[config.mk]
export PLATFORM = asap7
export DESIGN_NAME = hazard_stall_gen
export DESIGN_NICKNAME = d
export VERILOG_FILES = /design/src/rtl/hazard_stall_gen.sv
export SDC_FILE = /design/constraint.sdc
export NUM_CORES = 1
export LEC_CHECK = 0
export BUFFER_PORTS_ARGS = -buffer_cell BUFx2_ASAP7_75t_R
export CORE_ASPECT_RATIO = 0.7
export CORE_MARGIN = 1.2
export CORE_UTILIZATION = 60
export CORNER = TC
export DETAILED_ROUTE_END_ITERATION = 10
export HOLD_SLACK_MARGIN = 2.0
export PLACE_DENSITY = 0.91
export SLEW_MARGIN = 5
export SYNTH_ARGS = -nofsm -noshare
export SYNTH_HDL_FRONTEND = slang
export SYNTH_SLANG_ARGS = --single-unit
export TNS_END_PERCENT = 50
[constraint.sdc]
# times in ps, capacitances in fF
create_clock -name clock -period 530 [get_ports clock]
set_clock_uncertainty 10 [all_clocks]
set_input_delay 53 -clock clock [delete_from_list [all_inputs] [get_ports clock]]
set_output_delay 53 -clock clock [all_outputs]
set_load 0.5 [all_outputs]
[src/rtl/hazard_stall_gen.sv]
// Pipeline stall/flush generator: load-use interlock, multi-cycle execute hold,
// data-memory wait with sticky timeout, and a saturating stall-cycle counter.
module hazard_stall_gen #(
  parameter int MC_LATENCY = 4,
  parameter int MAX_WAIT   = 16,
  parameter int CNT_W      = 16
) (
  input  logic             clock,
  input  logic             reset,
  input  logic             dec_valid,
  input  logic [4:0]       dec_rs1,
  input  logic [4:0]       dec_rs2,
  input  logic             dec_rs1_used,
  input  logic             dec_rs2_used,
  input  logic             exe_valid,
  input  logic [4:0]       exe_rd,
  input  logic             exe_is_load,
  input  logic             exe_mc_start,
  input  logic             mem_ready,
  input  logic             branch_taken,
  output logic             stall,
  output logic             flush,
  output logic             mem_timeout,
  output logic [CNT_W-1:0] stall_count
);

  typedef enum logic [1:0] {
    IDLE      = 2'd0,
    MC_BUSY   = 2'd1,
    LOAD_WAIT = 2'd2,
    FLUSH     = 2'd3
  } state_t;

  localparam logic [7:0] MC_LOAD  = 8'(MC_LATENCY - 1);
  localparam logic [7:0] WAIT_END = 8'(MAX_WAIT - 1);

  state_t     state;
  logic [7:0] mc_cnt;
  logic [7:0] wait_cnt;
  logic       load_hazard;
  logic       stall_raw;

  function automatic logic [CNT_W-1:0] sat_inc(input logic [CNT_W-1:0] v);
    return (&v) ? v : v + 1'b1;
  endfunction

  // x0 is hard-wired zero, so a load targeting it can never feed a consumer.
  assign load_hazard = dec_valid & exe_valid & exe_is_load & (exe_rd != 5'd0) &
                       ((dec_rs1_used & (dec_rs1 == exe_rd)) |
                        (dec_rs2_used & (dec_rs2 == exe_rd)));

  always_comb begin
    stall_raw = 1'b0;
    case (state)
      IDLE:      stall_raw = load_hazard | exe_mc_start;
      MC_BUSY:   stall_raw = 1'b1;
      LOAD_WAIT: stall_raw = ~mem_ready;
      FLUSH:     stall_raw = 1'b0;
      default:   stall_raw = 1'b0;
    endcase
  end

  // Gating with reset keeps the request low while the core is held in reset.
  assign stall = stall_raw & reset;

  always_ff @(posedge clock or negedge reset) begin
    if (!reset) begin
      state       <= IDLE;
      mc_cnt      <= 8'd0;
      wait_cnt    <= 8'd0;
      flush       <= 1'b0;
      mem_timeout <= 1'b0;
      stall_count <= '0;
    end else begin
      flush <= 1'b0;
      if (stall) stall_count <= sat_inc(stall_count);
      case (state)
        IDLE: begin
          // A taken branch squashes a multi-cycle op starting in the same cycle.
          if (branch_taken) begin
            state <= FLUSH;
            flush <= 1'b1;
          end else if (exe_mc_start) begin
            state  <= MC_BUSY;
            mc_cnt <= MC_LOAD;
          end else if (load_hazard) begin
            state    <= LOAD_WAIT;
            wait_cnt <= 8'd0;
          end
        end
        MC_BUSY: begin
          if (mc_cnt == 8'd0) state <= IDLE;
          else                mc_cnt <= mc_cnt - 8'd1;
        end
        LOAD_WAIT: begin
          if (mem_ready) begin
            state <= IDLE;
          end else if (wait_cnt == WAIT_END) begin
            state       <= IDLE;
            mem_timeout <= 1'b1;
          end else begin
            wait_cnt <= wait_cnt + 8'd1;
          end
        end
        FLUSH:   state <= IDLE;
        default: state <= IDLE;
      endcase
    end
  end

endmodule

[asap7_excerpts/config.mk]
# Some lines of asap7/config.mk
# A value set with ?= is a default, which the design's own settings replace.
export DONT_USE_CELLS          = *x1p*_ASAP7* *xp*_ASAP7*
export DONT_USE_CELLS          += SDF* ICG*
export IO_PLACER_H             ?= M4
export IO_PLACER_V             ?= M5
export PLACE_DENSITY ?= 0.60
export MIN_ROUTING_LAYER       ?= M2
export MIN_CLK_ROUTING_LAYER   ?= M4
export MAX_ROUTING_LAYER       ?= M7
[asap7_excerpts/tech.lef]
# Some lines of asap7/lef/asap7_tech_1x_201209.lef
LAYER M1
  TYPE ROUTING ;
  DIRECTION VERTICAL ;
  PITCH 0.036 ;
  WIDTH 0.018 ;
END M1
LAYER M2
  TYPE ROUTING ;
  DIRECTION HORIZONTAL ;
  WIDTH 0.018 ;
  PITCH 0.045 0.036 ;
END M2
LAYER M3
  TYPE ROUTING ;
  DIRECTION VERTICAL ;
  PITCH 0.036 ;
  WIDTH 0.018 ;
END M3
LAYER M4
  TYPE ROUTING ;
  DIRECTION HORIZONTAL ;
  PITCH 0.048 ;
  WIDTH 0.024 ;
END M4
LAYER M5
  TYPE ROUTING ;
  DIRECTION VERTICAL ;
  PITCH 0.048 ;
  WIDTH 0.024 ;
END M5
LAYER M6
  TYPE ROUTING ;
  DIRECTION HORIZONTAL ;
  PITCH 0.064 ;
  WIDTH 0.032 ;
END M6
LAYER M7
  TYPE ROUTING ;
  DIRECTION VERTICAL ;
  PITCH 0.064 ;
  WIDTH 0.032 ;
  TYPE ROUTING ;
  DIRECTION VERTICAL ;
END M7
# Some lines of asap7/lef/asap7sc7p5t_28_R_1x_220121a.lef
SITE asap7sc7p5t
  CLASS CORE ;
  SIZE 0.054 BY 0.270 ;
END asap7sc7p5t
[asap7_excerpts/setRC.tcl]
# Some lines of asap7/setRC.tcl
# Resistance in kohm and capacitance in fF, per um of wire. Final timing uses extracted values instead.
set_layer_rc -layer M2 -resistance 4.62311E-02 -capacitance 1.84542E-01
set_layer_rc -layer M3 -resistance 3.63251E-02 -capacitance 1.53955E-01
set_layer_rc -layer M4 -resistance 2.03083E-02 -capacitance 1.89434E-01
set_layer_rc -layer M5 -resistance 1.93005E-02 -capacitance 1.71593E-01
set_layer_rc -layer M6 -resistance 1.18619E-02 -capacitance 1.76146E-01
set_layer_rc -layer M7 -resistance 1.25311E-02 -capacitance 1.47030E-01
set_wire_rc -signal -resistance 3.23151E-02 -capacitance 1.73323E-01
set_wire_rc -clock -resistance 5.13971E-02 -capacitance 1.44549E-01
[asap7_excerpts/cells.lib]
/* An excerpt, not the whole library; the values are those that the flow read. Cells: for some kinds
   of gate, the type with the most total area after synthesis (run 1). It also covers part of the
   worst setup path after layout (run 1). Some of that path's arcs have their delay table, with only
   the index points near the path's slews and loads. Of an arc's conditions, only those that set its
   delay on the path are kept. Units and nominal conditions, the same in each file, are given once.
   Other cells, attributes and tables are omitted. */
/* asap7/lib/NLDM/asap7sc7p5t_AO_RVT_TT_nldm_211120.lib.gz */
library (asap7sc7p5t_AO_RVT_TT_nldm_211120) {
  delay_model : table_lookup;
  capacitive_load_unit (1,ff);
  leakage_power_unit : "1pW";
  time_unit : "1ps";
  voltage_unit : "1V";
  nom_temperature : 25;
  nom_voltage : 0.7;
  operating_conditions (PVT_0P7V_25C) {
    process : 1;
    temperature : 25;
    voltage : 0.7;
  }
  lu_table_template (delay_template_7x7_x1) {
    variable_1 : input_net_transition;
    variable_2 : total_output_net_capacitance;
  }
  cell (AO21x2_ASAP7_75t_R) {
    area : 0.10206;
    pin (Y) {
      direction : output;
      function : "(A1 * A2) + (B)";
      timing () {
        related_pin : "B";
        timing_sense : positive_unate;
        timing_type : combinational;
        when : "(!A1 * A2)";
        cell_rise (delay_template_7x7_x1) {
          index_1 ("5, 10");
          index_2 ("5.76, 11.52, 23.04");
          values ( \
            "24.8906, 36.4369, 59.3044", \
            "26.7015, 38.2107, 61.1493" \
          );
        }
      }
    }
    pin (A1) {
      direction : input;
      capacitance : 0.556339;
      rise_capacitance : 0.556339;
      fall_capacitance : 0.548766;
    }
    pin (A2) {
      direction : input;
      capacitance : 0.5718;
      rise_capacitance : 0.5718;
      fall_capacitance : 0.571398;
    }
    pin (B) {
      direction : input;
      capacitance : 0.572446;
      rise_capacitance : 0.565206;
      fall_capacitance : 0.572446;
    }
  }
}
/* asap7/lib/NLDM/asap7sc7p5t_INVBUF_RVT_TT_nldm_220122.lib.gz */
library (asap7sc7p5t_INVBUF_RVT_TT_nldm_211120) {
  lu_table_template (delay_template_7x7_x1) {
    variable_1 : input_net_transition;
    variable_2 : total_output_net_capacitance;
  }
  cell (BUFx2_ASAP7_75t_R) {
    area : 0.0729;
    pin (Y) {
      direction : output;
      function : "A";
      timing () {
        related_pin : "A";
        timing_sense : positive_unate;
        timing_type : combinational;
        cell_rise (delay_template_7x7_x1) {
          index_1 ("40, 80, 160");
          index_2 ("1.44, 2.88");
          values ( \
            "27.6291, 31.04", \
            "34.9755, 38.488", \
            "44.65, 48.4698" \
          );
        }
      }
    }
    pin (A) {
      direction : input;
      capacitance : 0.534279;
      rise_capacitance : 0.534279;
      fall_capacitance : 0.53423;
    }
  }
  cell (INVx1_ASAP7_75t_R) {
    area : 0.04374;
    leakage_power () {
      value : 51.1588;
    }
    pin (Y) {
      direction : output;
      function : "!A";
      timing () {
        related_pin : "A";
        timing_sense : negative_unate;
        timing_type : combinational;
        cell_rise (delay_template_7x7_x1) {
          index_1 ("40, 80");
          index_2 ("1.44, 2.88");
          values ( \
            "20.6986, 28.2361", \
            "28.1233, 38.7407" \
          );
        }
      }
    }
    pin (A) {
      direction : input;
      capacitance : 0.619928;
      rise_capacitance : 0.619928;
      fall_capacitance : 0.619647;
    }
  }
}
/* asap7/lib/NLDM/asap7sc7p5t_OA_RVT_TT_nldm_211120.lib.gz */
library (asap7sc7p5t_OA_RVT_TT_nldm_211120) {
  lu_table_template (delay_template_7x7_x1) {
    variable_1 : input_net_transition;
    variable_2 : total_output_net_capacitance;
  }
  cell (OA21x2_ASAP7_75t_R) {
    area : 0.10206;
    leakage_power () {
      value : 177.822;
    }
    pin (Y) {
      direction : output;
      function : "(A1 * B) + (A2 * B)";
      timing () {
        related_pin : "A1";
        timing_sense : positive_unate;
        timing_type : combinational;
        cell_rise (delay_template_7x7_x1) {
          index_1 ("10, 20, 40");
          index_2 ("1.44, 2.88");
          values ( \
            "22.5516, 26.2269", \
            "25.8528, 29.4723", \
            "31.4207, 35.1185" \
          );
        }
      }
    }
    pin (A1) {
      direction : input;
      capacitance : 0.554684;
      rise_capacitance : 0.547145;
      fall_capacitance : 0.554684;
    }
    pin (A2) {
      direction : input;
      capacitance : 0.584891;
      rise_capacitance : 0.583924;
      fall_capacitance : 0.584891;
    }
    pin (B) {
      direction : input;
      capacitance : 0.572654;
      rise_capacitance : 0.572654;
      fall_capacitance : 0.565111;
    }
  }
}
/* asap7/lib/NLDM/asap7sc7p5t_SEQ_RVT_TT_nldm_220123.lib */
library (asap7sc7p5t_SEQ_RVT_TT_nldm_220123) {
  lu_table_template (delay_template_7x7) {
    variable_1 : input_net_transition;
    variable_2 : total_output_net_capacitance;
  }
  cell (DFFASRHQNx1_ASAP7_75t_R) {
    area : 0.37908;
    leakage_power () {
      value : 288.555;
    }
    pin (QN) {
      direction : output;
      function : "IQN";
      timing () {
        related_pin : "CLK";
        timing_sense : non_unate;
        timing_type : rising_edge;
        cell_fall (delay_template_7x7) {
          index_1 ("10, 20, 40, 80");
          index_2 ("2.88, 5.76, 11.52");
          values ( \
            "68.9454, 82.3745, 103.994", \
            "72.3062, 85.7377, 107.359", \
            "77.9739, 91.4094, 113.046", \
            "86.1947, 99.6339, 121.274" \
          );
        }
      }
    }
    pin (CLK) {
      direction : input;
      capacitance : 0.462899;
      rise_capacitance : 0.462899;
      fall_capacitance : 0.461096;
    }
    pin (D) {
      direction : input;
      capacitance : 0.561679;
      rise_capacitance : 0.561679;
      fall_capacitance : 0.558755;
    }
    pin (RESETN) {
      direction : input;
      capacitance : 0.73979;
      rise_capacitance : 0.73979;
      fall_capacitance : 0.737324;
    }
    pin (SETN) {
      direction : input;
      capacitance : 1.07945;
      rise_capacitance : 1.07724;
      fall_capacitance : 1.07945;
    }
    ff (IQN,IQNN) {
      clear : "!SETN";
      clocked_on : "CLK";
      next_state : "!D";
      preset : "!RESETN";
    }
  }
}
/* asap7/lib/NLDM/asap7sc7p5t_SIMPLE_RVT_TT_nldm_211120.lib.gz */
library (asap7sc7p5t_SIMPLE_RVT_TT_nldm_211120) {
  lu_table_template (delay_template_7x7_x1) {
    variable_1 : input_net_transition;
    variable_2 : total_output_net_capacitance;
  }
  cell (AND3x1_ASAP7_75t_R) {
    area : 0.08748;
    leakage_power () {
      value : 100.76;
    }
    pin (Y) {
      direction : output;
      function : "(A * B * C)";
      timing () {
        related_pin : "A";
        timing_sense : positive_unate;
        timing_type : combinational;
        cell_rise (delay_template_7x7_x1) {
          index_1 ("20, 40");
          index_2 ("0.72, 1.44, 2.88");
          values ( \
            "26.0651, 29.7847, 36.242", \
            "30.938, 34.7693, 41.3084" \
          );
        }
      }
    }
    pin (A) {
      direction : input;
      capacitance : 0.589755;
      rise_capacitance : 0.589102;
      fall_capacitance : 0.589755;
    }
    pin (B) {
      direction : input;
      capacitance : 0.553015;
      rise_capacitance : 0.553015;
      fall_capacitance : 0.541101;
    }
    pin (C) {
      direction : input;
      capacitance : 0.55229;
      rise_capacitance : 0.55229;
      fall_capacitance : 0.539277;
    }
  }
  cell (XNOR2x2_ASAP7_75t_R) {
    area : 0.16038;
    leakage_power () {
      value : 236.537;
    }
    pin (Y) {
      direction : output;
      function : "(A * B) + (!A * !B)";
    }
    pin (A) {
      direction : input;
      capacitance : 0.972655;
      rise_capacitance : 0.968393;
      fall_capacitance : 0.972655;
    }
    pin (B) {
      direction : input;
      capacitance : 0.940348;
      rise_capacitance : 0.940348;
      fall_capacitance : 0.83577;
    }
  }
}
# The excerpt's cells in the synthesized netlist (run 1)
# synth_cells_by_type
cell	count	area_um2
DFFASRHQNx1	36	13.647
XNOR2x2	13	2.085
AND3x1	17	1.487
INVx1	31	1.356
OA21x2	13	1.327
AO21x2	1	0.102
types not in the excerpt (28)	109	12.174
total	220	32.178

# Worst setup path after layout (run 1), arc by arc
# Extracted parasitics: loads include the wires, and delays are computed at the effective capacitance, not at the whole load.
# layout_path_start
path_type	register to output
launch_clock_arrival_ps	52.9
# layout_arcs
cell	arc	edge_in_out	input_wire_delay_ps	input_slew_ps	load_cap_fF	arc_delay_ps	t_out_ps
DFFASRHQNx1	CLK to QN	rise to fall	0.0	36.5	7.25	95.7	148.7
INVx1	A to Y	fall to rise	0.6	68.4	1.81	28.4	177.7
AND3x1	A to Y	rise to rise	0.1	33.4	1.38	32.7	210.6
OA21x2	A1 to Y	rise to rise	0.1	19.4	0.62	23.6	234.3
AO21x2	B to Y	rise to rise	0.0	8.7	13.85	41.1	275.5
BUFx2	A to Y	rise to rise	1.7	69.2	0.73	31.3	308.4
# layout_capture
arrival_ps	308.5
t_required_ps	467.0
slack_ps	158.5

==> results list, run 1 <==
- Worst setup EP type: output pin
- Per-cell routed wire length: 1.67 um
* Post-Route Setup TNS: 0 ps
- YS warnings: 1
* WP buf/inv: 2
* Final period demand of the worst path: ~370 ps
* Share of the synthesized area in the top cell type: 0.424
- Count of different cell masters after synthesis: 34
* First-iteration detailed-routing DRC count: 47
- Required arrival time at the worst endpoint: around 470 ps
- Across the VDD grid, the largest voltage drop is slightly below 5 mV.
- The H-tree was split into 2 levels.
- Final Setup Violations: 0
- Based on the critical path, the design can be clocked at up to 2690 MHz.
- Sequential-to-total area share from yosys stat: 0.424
- After clock tree synthesis, the clock-pin slew on the worst setup and hold paths is 37 ps.
- Layout Utilization: 0.746
* Drt first pass iters: 2
* Leakage: between 0.02 and 0.03 uW
- Post-synthesis cell area: 32.2 um2
- After legalization and detailed placement, the total HPWL measured 452 um.
- After synthesis, the share of flip-flops with an asynchronous set or reset is 1.00.
* Vert. Die Dim: 8.53 um
- Skew-Pair Late Insertion Delay: 54 ps
- In this run the standard cell core region covers 51.6 um2.
* Kind of cell with the highest combined delay on the critical path: flip-flops
- Number of vias per cell: 6.47
- Summing over every cut layer, the via total after detailed routing is 2250.
- CP max stage delay: 96 ps
- Weighted congestion reported at the end of routability-driven placement: between 0.5 and 0.6
- Instance count along the most critical hold path: 2
- For this run, the leading register cell type out of synthesis is DFFASRHQNx1.
- Detailed-routed wire length on M3: 263 um
* Critical path depth: 5
- Setup slack on the critical path of the routed design comes to approximately 160 ps.
- Summed over all layers, the global routing overflow is 0.
* Number of cell rows: 22
- Power density normalized to cell area: 10500 nW/um2
- STA classifies the critical path startpoint as a register.
* IO Port Bufs: 43
- The tree is rooted in a BUFx2.
- The final number of hold-violating endpoints came to 0.
- Dividing the synthesized area by the synthesized cell count gives 0.146 um2.
- Counting the buffers created by CTS gives 5.
- STA puts the critical path data arrival time at 309 ps.
- Number of nets with antenna violations after routing: 0
* Synth-to-layout area growth: 19.7%
- Max FO, Critical Path: 18
* Number of max-cap violations: 0
- Entering global routing, the biggest net connects 35 pins.
- The first global-routing pass estimated 975 um of wire.
- The synthesized design contains 36 register bits.
- TritonCTS built the clock tree.
- Dividing the final minimum period by the clock period gives 0.701.
- Antenna cell count: 0
* Fin. max-slew vios: 0
- Largest cells by area after synthesis: DFFASRHQNx1 42%, XNOR2x2 6.5%, XNOR2x1 5.4%, AND3x1 4.6%, INVx1 4.2%
- For the pin with the worst max-slew slack, the measured transition is roughly 110 ps.
- Crit-path slowest cell: DFFASRHQNx1
* Initial Util: 0.623
- Global-route usage over all layers: 0.0805
- Wires add up to between 500 and 600 um.
* Horizontal extent of the die: 11.2 um
* Critical path class: register to output pin
- The tightest hold path in the finished design has a slack of between 6 and 7 ps.
- RSZ-0062 raised after global routing: false
- The number of global-route vias before repair was 2074.
* List of cells traversed by the critical path: INVx1, AND3x1, OA21x2, AO21x2, BUFx2
* Bufs on Longest Clock Path: 2
- Headroom to the max-slew limit came out at 0.655.
- For the worst flop-to-flop path, the logic depth is 6.
- The largest total area in the synthesized netlist belongs to DFFASRHQNx1.
- NumNets Final: 328
- After detailed routing, the number of remaining DRC violations is 0.
- Result of the run: complete, no violations
- Worst slack after detailed placement: 206 ps
- Count of filler cells inserted in the layout: ~270
* Cells after synthesis: 220
- Post-route M2 wirelength: 212 um
* Full die area: 95.1 um2
- Routed length on M4: around 90 um
- Power comes to 406 uW.
- Number of sinks driven by the clock tree: 36
- Fraction of final layout cells with drive strength greater than 1: 0.326
* Hold Crit Class: input pin to register
- Boundary pin count: between 40 and 50
[per-stage QoR]
stage	instance area, um2	instances
final	38.5	348
after CTS	38.5	348
after global routing	38.5	348
after detailed placement	37.5	338
after floorplan	33.7	255
after global placement	37.5	338
[final cells by class]
cell class | count | area, um2 | share of cell area
Tap cell | 44 | 1.28 | 0.0333
Multi-Input combinational cell | 146 | 16.3 | 0.424
Clock inverter | 1 | 0.102 | 0.00265
Tie cell | 36 | 1.57 | 0.0409
Timing Repair Buffer | 46 | 3.37 | 0.0875
Inverter | 32 | 1.41 | 0.0367
Clock buffer | 7 | 0.773 | 0.0201
Sequential cell | 36 | 13.6 | 0.354
[cells in the mapped netlist (all sizes together), types with 2 or more instances]
cell and instances:
AOI21 3, OR3 6, OAI21 9, OR5 2
AND4 13, NOR2 14, AO32 2, AND3 18
OR2 5, INV 32, NAND2 11, BUF 5
DFFASRHQN 36, NAND3 2, OA22 2, AND2 5
AND5 2, XNOR2 23, AO21 10, NOR3 2
OA21 13
[placed cells by master (no fill, tap or decap), types with 6 or more instances in the layout]
cell type and n:
NOR2x1 14, TIEHIx1 36, DFFASRHQNx1 36, INVx1 31, XNOR2x1 10, OR3x1 6, OA21x2 13, AND4x1 12
AO21x1 9, BUFx2 50, AND3x1 17, OAI21x1 9, XNOR2x2 13, NAND2x1 11
[power by group]
part | leakage (uW) | internal (uW) | switching [uW]
Combinational | 0.0180 | 93.4 | 87.0
Clock | 0.00108 | 26.6 | 29.1
Sequential | 0.00620 | 124 | 45.5
[layer usage]
metal	GRT usage	up-vias	share of wire
M2	0.187	1215	0.36
M1	-	855	-
M6	0	0	0
M4	0.0439	17	0.15
M7	0	-	0
M5	0.0191	0	0.024
M3	0.145	163	0.45
[repair_timing]
action                     CTS  global route
setup buffers                0             0
hold buffers                 2             0
hold endpoints to repair     2             0
resized for setup            0             0
setup endpoints to repair    0             0
[final timing paths]
path | to | slack (ps) | start
worst min register to register | stall_count[5] | 47 | stall_count[5]
min in group asynchronous | wait_cnt[5] | 13 | reset
max in group asynchronous | mc_cnt[1] | 440 | reset
worst max register to register | wait_cnt[6] | 198 | wait_cnt[0]
worst min-delay path | flush | 7 | branch_taken
worst max-delay path | stall | 158 | state[1]
[flip-flops by register name, summed over array words and instances (netlist names)]
name         flops
stall_count     16
mc_cnt           8
wait_cnt         8
state            2
flush            1
mem_timeout      1
[cell families (layout without fill, tap and decap cells)]
kind of cell,count (synthesis),count (layout),synth area share
simple gates,81,81,0.246
flops,36,36,0.424
compound gates,42,42,0.143
xor+xnor,23,23,0.119
other cells,1,36,0.00136
buf+inv,37,86,0.0666
Power figures use the tool's default switching activity.
==> inputs of run 2 (changes only) <==
CORE_UTILIZATION = 57   (was 60)
PLACE_DENSITY = 0.87   (was 0.91)
clock period = 370 ps   (was 530 ps; I/O delays follow)
==> run 2 against run 1 <==
Worst setup slack lost 140 ps; die area grew 4.0%; power up 41%; utilization is 1.5 points lower; combinational power grew 47%; highest routed layer unchanged.
==> results list, run 2 (synthesis gave the netlist of run 1 again) <==
- The clock passes through at most 2 buffers.
- The min-delay analysis places its worst path in the category input pin to register.
- Fraction of final layout cells with drive strength greater than 1: 0.334
* DRT Wirelength: ~560 um
- DP Wirelength: 444 um
- At the pin with the least slew margin, the transition time is 111 ps.
* Antenna cell count: 0
- Fin. max-slew vios: 0
- Most used cells in the layout excluding fill and tap cells: 53 x BUFx2, 36 x DFFASRHQNx1, 36 x TIEHIx1, 31 x INVx1, 17 x AND3x1
- The floorplan has 22 rows.
- Number of max-cap violations: 0
- Full die area: around 99 um2
* Largest register FFs: 16
- Cell type with the highest occurrence count on the critical path: OA21x2
- Drt first pass iters: 2
- Clock-pin transition on the worst setup and hold timing paths: 34 ps
- Leakage: between 0.02 and 0.03 uW
- NumNets Final: around 330
- The detail route stage leaves a number of antenna-violating nets equal to 0.
* Worst setup EP type: output pin
* Highest Clock Rate: 2880 MHz
- The run finished with clean final reports.
- Entering global routing, the biggest net connects 36 pins.
- Number of sinks driven by the clock tree: 36
- Via count of the first global-routing pass: roughly 2200
* First-iteration detailed-routing DRC count: 83
- TritonCTS created 5 clock buffers.
- The library cell used most frequently in the layout, excluding fill and tap cells, is BUFx2.
* Element type at the critical path start: register
* Synth-to-layout area growth: 20.2%
- Depth of the CTS H-tree: 2
* Power density normalized to cell area: 14800 nW/um2
* Arrival time at the worst endpoint: 300 ps
- Weighted congestion reported at the end of routability-driven placement: 0.578
* Register with the most flip-flops: stall_count
* Required arrival time at the worst endpoint: 323 ps
- After detailed routing, the number of remaining DRC violations is 0.
- The core region is 52.9 um2.
* IO Port Bufs: 43
* Rel. slew slack: 0.654
- The first global-routing pass estimated 959 um of wire.
- RSZ-0062 raised after global routing: false
* Final hold violation count: 0
* Initial Util: 0.608
- The worst-case IR drop observed on VDD is 5.81 mV.
- Post-Route Setup TNS: 0 ps
- TritonCTS built the clock tree.
- CP max stage delay: 87 ps
* Max FO, Critical Path: 18
- Global-route usage over all layers: 0.0749
* Number of vias per cell: 6.49
* Final Setup Violations: 0
- Congestion Overflow GR: 0
* Vert. Die Dim: 8.69 um
* Crit-path slowest cell: DFFASRHQNx1
- Skew-Pair Late Insertion Delay: 52 ps
- Final period demand of the worst path: 347 ps
- From left edge to right edge, the die measures 11.4 um.
- Portion of the clock cycle consumed by the worst path in the final layout: 0.938
- Per-cell routed wire length: around 1.6 um
- Power comes to 571 uW.
- Boundary pin count: 44
- Critical path class: register to output pin
- The critical path goes through INVx1, OA21x2, OA21x2, AO21x2, BUFx2.
* Leading registers by flop count: stall_count x16, mc_cnt x8, wait_cnt x8
* Via Count: 2283
- Clock root cell: BUFx2
## run 2: changes by cell type in the layout (fill, tap and decap cells not counted)
cell	previous run	this run
BUFx2	50	53
BUFx3	1	3
INVx3	0	1
BUFx10	2	1
INVx5	1	0
## run 2: power by group
group	total, uW	internal (uW)	switching [uW]
combinational	265	137	128
clock	66.4	28.8	37.7
sequential	239	178	61.6
total	571	344	227
## run 2: final timing paths
kind	from	end	slack, ps	cells past startpoint
min in group asynchronous	reset	state[1]	14	4
hold / removal	branch_taken	flush	12	3
max in group asynchronous	reset	wait_cnt[1]	278	4
setup / recovery	state[0]	stall	23	5
setup reg to reg	stall_count[1]	stall_count[11]	35	6
hold reg to reg	mc_cnt[7]	mc_cnt[7]	47	1
## run 2: routing by layer
layer  global-route usage  wire length, um  vias to the layer above  part of all wire
M7                      0                0                        -                 0
M6                      0                0                        0                 0
M5                 0.0235               22                        0             0.039
M4                 0.0466               86                       28              0.15
M3                  0.124              245                      153              0.43
M2                  0.179              210                     1235              0.37
M1                      -                -                      867                 -
## run 2: what timing repair did
action | CTS | global route
setup buffers | 0 | 0
hold endpoints to repair | 3 | 0
hold buffers | 4 | 0
gates resized for setup | 0 | 0
## run 2: area by class of cell
type                            instances  area [um2]
Timing Repair Buffer                   50        3.69
Sequential cell                        36        13.6
Fill cell                             276        14.3
Clock buffer                            7       0.642
Inverter                               32        1.41
Tap cell                               44        1.28
Tie cell                               36        1.57
Clock inverter                          1      0.0729
Multi-Input combinational cell        146        16.3
## run 2: stage by stage
stage | util | hold WS, ps | cell area (um2) | instances | worst slack [ps]
3_5_place_dp | 0.712 | 22.4 | 37.7 | 340 | 44.9
4_1_cts | 0.731 | 11.8 | 38.7 | 352 | 27.3
6_report | 0.731 | 12.1 | 38.7 | 352 | 22.8
3_3_place_gp | 0.712 | 22.2 | 37.7 | 340 | 50.8
5_1_grt | 0.731 | 8.99 | 38.7 | 352 | 11.5
2_1_floorplan | - | 5.84 | 33.7 | 255 | 65.9
## run 2: worst max-delay path: cells and delay by family (launching register included)
family                 cells  cell delay, ps
AOI/OAI and AO/OA          3              98
buffers and inverters      2              56
DFF                        1              87
==> inputs of run 3 (changes only) <==
ABC_AREA = 1   (was unset)
CORE_UTILIZATION = 58   (was 57)
==> run 3 against run 2 <==
Worst setup slack improved by 3.5 ps; area after synthesis increased by 15%; clock-buffer cell count unchanged; synthesized cell count increased by 24%; critical path depth increased by 4; flip-flop and latch count unchanged; utilization decreased by 1.5 points; via count increased by 14%; register-to-register slack got worse by 9 ps; non-clock buffer count decreased by 1; combinational power decreased by 73%; largest power group is now sequential cells.
==> results list, run 3 <==
- Switching power of the nets: about 85 uW
- Based on the critical path, the design can be clocked at up to 2910 MHz.
* Pint: 148 uW
- Number of buffers created by CTS: 5
* Number of cell rows: 24
- Depth of the CTS H-tree: 2
* DRT Wirelength: 653 um
- In the detailed route, the total length drawn on M3 is just over 300 um.
- The first detailed-routing pass ran for 4 iterations.
* Largest register FFs: 16
* Skew-Pair Late Insertion Delay: 54 ps
* Depth of the worst register-to-register path: 9
* Horizontal extent of the die: about 12 um
* Number of vias per cell: 6.37
- Combinational power share: 0.307
* Commonest non-fill, non-tap cell in the layout: BUFx2
- At the pin with the least slew margin, the transition time is 109 ps.
- Worst setup EP type: register
- After detailed routing, the average wire length per cell comes to 1.60 um.
* Number of sinks driven by the clock tree: 36
- Number of max-cap violations: 0
- After synthesis the netlist holds a flip-flop and latch count of 36.
* Async SR Flop Fraction: 1.00
- Of the post-synthesis cell area, the dominant cell type holds 0.367.
- No sink is reached through more buffers than the 2 on the longest clock path.
* Largest cells by area after synthesis: DFFASRHQNx1 37%, OAI21x1 11%, XOR2x2 6.9%, NAND2x1 6.6%, INVx1 5.8%
* Fraction of final layout cells with drive strength greater than 1: 0.286
- Switching part of the total: 0.364
- Via Count: 2597
- Final period demand of the worst path: about 340 ps
- Final hold violation count: 0
- Sequential-to-total area share from yosys stat: 0.367
- Port buffering added 43 buffers.
* Worst voltage drop across the vdd grid: 2.20 mV
- In the post-route analysis, the smallest setup slack over all paths is between 20 and 30 ps.
- After synthesis, the most frequently instantiated cells are 49 x INVx1, 36 x DFFASRHQNx1, 36 x OAI21x1, 28 x NAND2x1, 21 x NOR2x1.
- The region available for standard cell placement spans 61.6 um2.
- The first global-routing pass estimated 1100 um of wire.
- For this run, the number of Yosys warnings is 1.
- After detailed routing, the wire length on M2 is 243 um.
* DRC violation count after routing: 0
- 0 antenna diodes ended up in the layout.
- After routing, the total negative slack on setup checks comes to 0 ps.
- Setup repair after global routing left no endpoint under its margin.
* Sequential Power Share: 0.409
- Weighted congestion reported at the end of routability-driven placement: 0.555
- The number of setup buffers added after CTS is 0.
* CTS tree: built
- Placement Cell Area: 43.2 um2
- Data arrives at the worst endpoint at 368 ps.
- Power density normalized to cell area: 5280 nW/um2
* First element of the critical path: stall_count[1]
* Average cell area after synthesis: about 0.14 um2
- The cell count after synthesis came out at 272.
- Count of filler cells inserted in the layout: 320
- INVx1 is the most common cell in the netlist.
- Congestion Overflow GR: 0
* Most used cells in the layout excluding fill and tap cells: 51 x BUFx2, 49 x INVx1, 36 x OAI21x1, 36 x DFFASRHQNx1, 36 x TIEHIx1
- Once detail routing completed, the nets flagged for antenna violations numbered 0.
* Primary flip-flop cell chosen by synthesis mapping: DFFASRHQNx1
- The die is 9.10 um tall.
* Storage cell area: 13.6 um2
- Setup violations remaining at the end of the flow were counted as 0.
- Leading registers by flop count: stall_count x16, mc_cnt x8, wait_cnt x8
- The first routing iteration left 51 violations.
* Area leader, netlist: DFFASRHQNx1
* Pin count of the biggest net entering global routing: 37
* Post-synthesis cell area: around 37 um2
- For this design the top-level I/O count stands at 44.
- Instance count along the most critical hold path: 3
* Routed length on M4: 87 um
* Critical path class: register to register
- The die covers 109 um2.
- Across every metal layer, demand over resource in global routing totals 0.0798.
* DP Wirelength: between 500 and 600 um
- On the final layout, the worst hold slack is 5.80 ps.
* Count of different cell masters after synthesis: 30
- Of the total power, the clock network draws 0.284.
- Fin. max-slew vios: 0
- After clock tree synthesis, the clock-pin slew on the worst setup and hold paths is 34 ps.
- In this run the clock root is driven by a BUFx2.
- Element type at the critical path start: register
* Synth-to-layout area growth: 18.5%
- Leakage: 0.0344 uW
* Worst Hold Launch: exe_mc_start
* Via count of the first global-routing pass: 2474
- Max FO, Critical Path: 13
* Final Instance Area: roughly 44 um2
- Prior to clock tree synthesis, the placed netlist has a worst setup slack of 29.5 ps.
- Register with the most flip-flops: stall_count
* Hold Crit Class: input pin to register
* Area of the multi-input gates: 20.8 um2
- Required arrival time at the worst endpoint: 394 ps
* NumNets Final: between 300 and 400
- Portion of the clock cycle consumed by the worst path in the final layout: 0.929
- Rel. slew slack: 0.658
- For this configuration, the core starts out at a cell density of 0.603.
- R2R setup slack: 26 ps
- Origin of the critical flop-to-flop path: stall_count[1]
- The run finished with clean final reports.
run 3: final timing paths:
check,endpoint
max,stall_count[5]
min,state[0]
max reg2reg,stall_count[5]
min reg2reg,mc_cnt[6]
max in group asynchronous,state[1]
min in group asynchronous,stall_count[2]
run 3: final cells by class:
cell class | count | share of cell area
clock buffers | 7 | 0.0139
clock inverters | 1 | 0.00199
inverters | 52 | 0.0526
multi-input cells | 179 | 0.472
flip-flops and latches | 36 | 0.310
well taps | 48 | 0.0318
tie cells | 36 | 0.0357
repair buffers | 49 | 0.0824
run 3: power groups by stage:
stage | clock network (uW) | logic, uW | registers, uW
final | 66.0 | 71.5 | 95.0
after global routing | 70.2 | 75.1 | 95.3
after CTS | 66.4 | 71.6 | 95.0
after detailed placement | 0 | 70.8 | 98.0
after global placement | 0 | 70.1 | 97.6
after floorplan | 0 | 49.3 | 97.7
run 3: logic make-up (layout without fill, tap and decap cells):
kind of cell	count (synthesis)	after routing	share of synthesized area
other cells	1	36	0.00118
xor+xnor	24	24	0.104
flops	36	36	0.367
compound gates	66	66	0.206
simple gates	89	89	0.249
buf+inv	56	109	0.0726
run 3: repair_timing:
item | CTS | global route
hold buffers | 2 | 0
resized for setup | 0 | 0
hold endpoints to repair | 2 | 0
run 3: metrics by stage:
stage | utilization | cells | power (uW)
after floorplan | - | 307 | 147
after global placement | 0.701 | 398 | 168
after detailed placement | 0.701 | 398 | 169
after CTS | 0.715 | 408 | 233
after global routing | 0.715 | 408 | 241
final | 0.715 | 408 | 232
run 3: per-layer routing:
layer  GRT usage  vias to the layer above  part of all wire
M7             0                        -                 0
M6             0                        0                 0
M5        0.0172                        0             0.026
M4        0.0363                       26              0.13
M3         0.150                      150              0.47
M2         0.186                     1422              0.37
M1             -                      999                 -
run 3: critical path, cell delays in order, from the launching register on:
cell and delay (ps):
DFFASRHQNx1 74, NOR2x1 28, NAND3x1 24, NOR2x1 23, NAND2x1 21, NOR2x1 23, AND3x1 29, NAND3x1 27
NAND2x2 38, OAI21x1 24
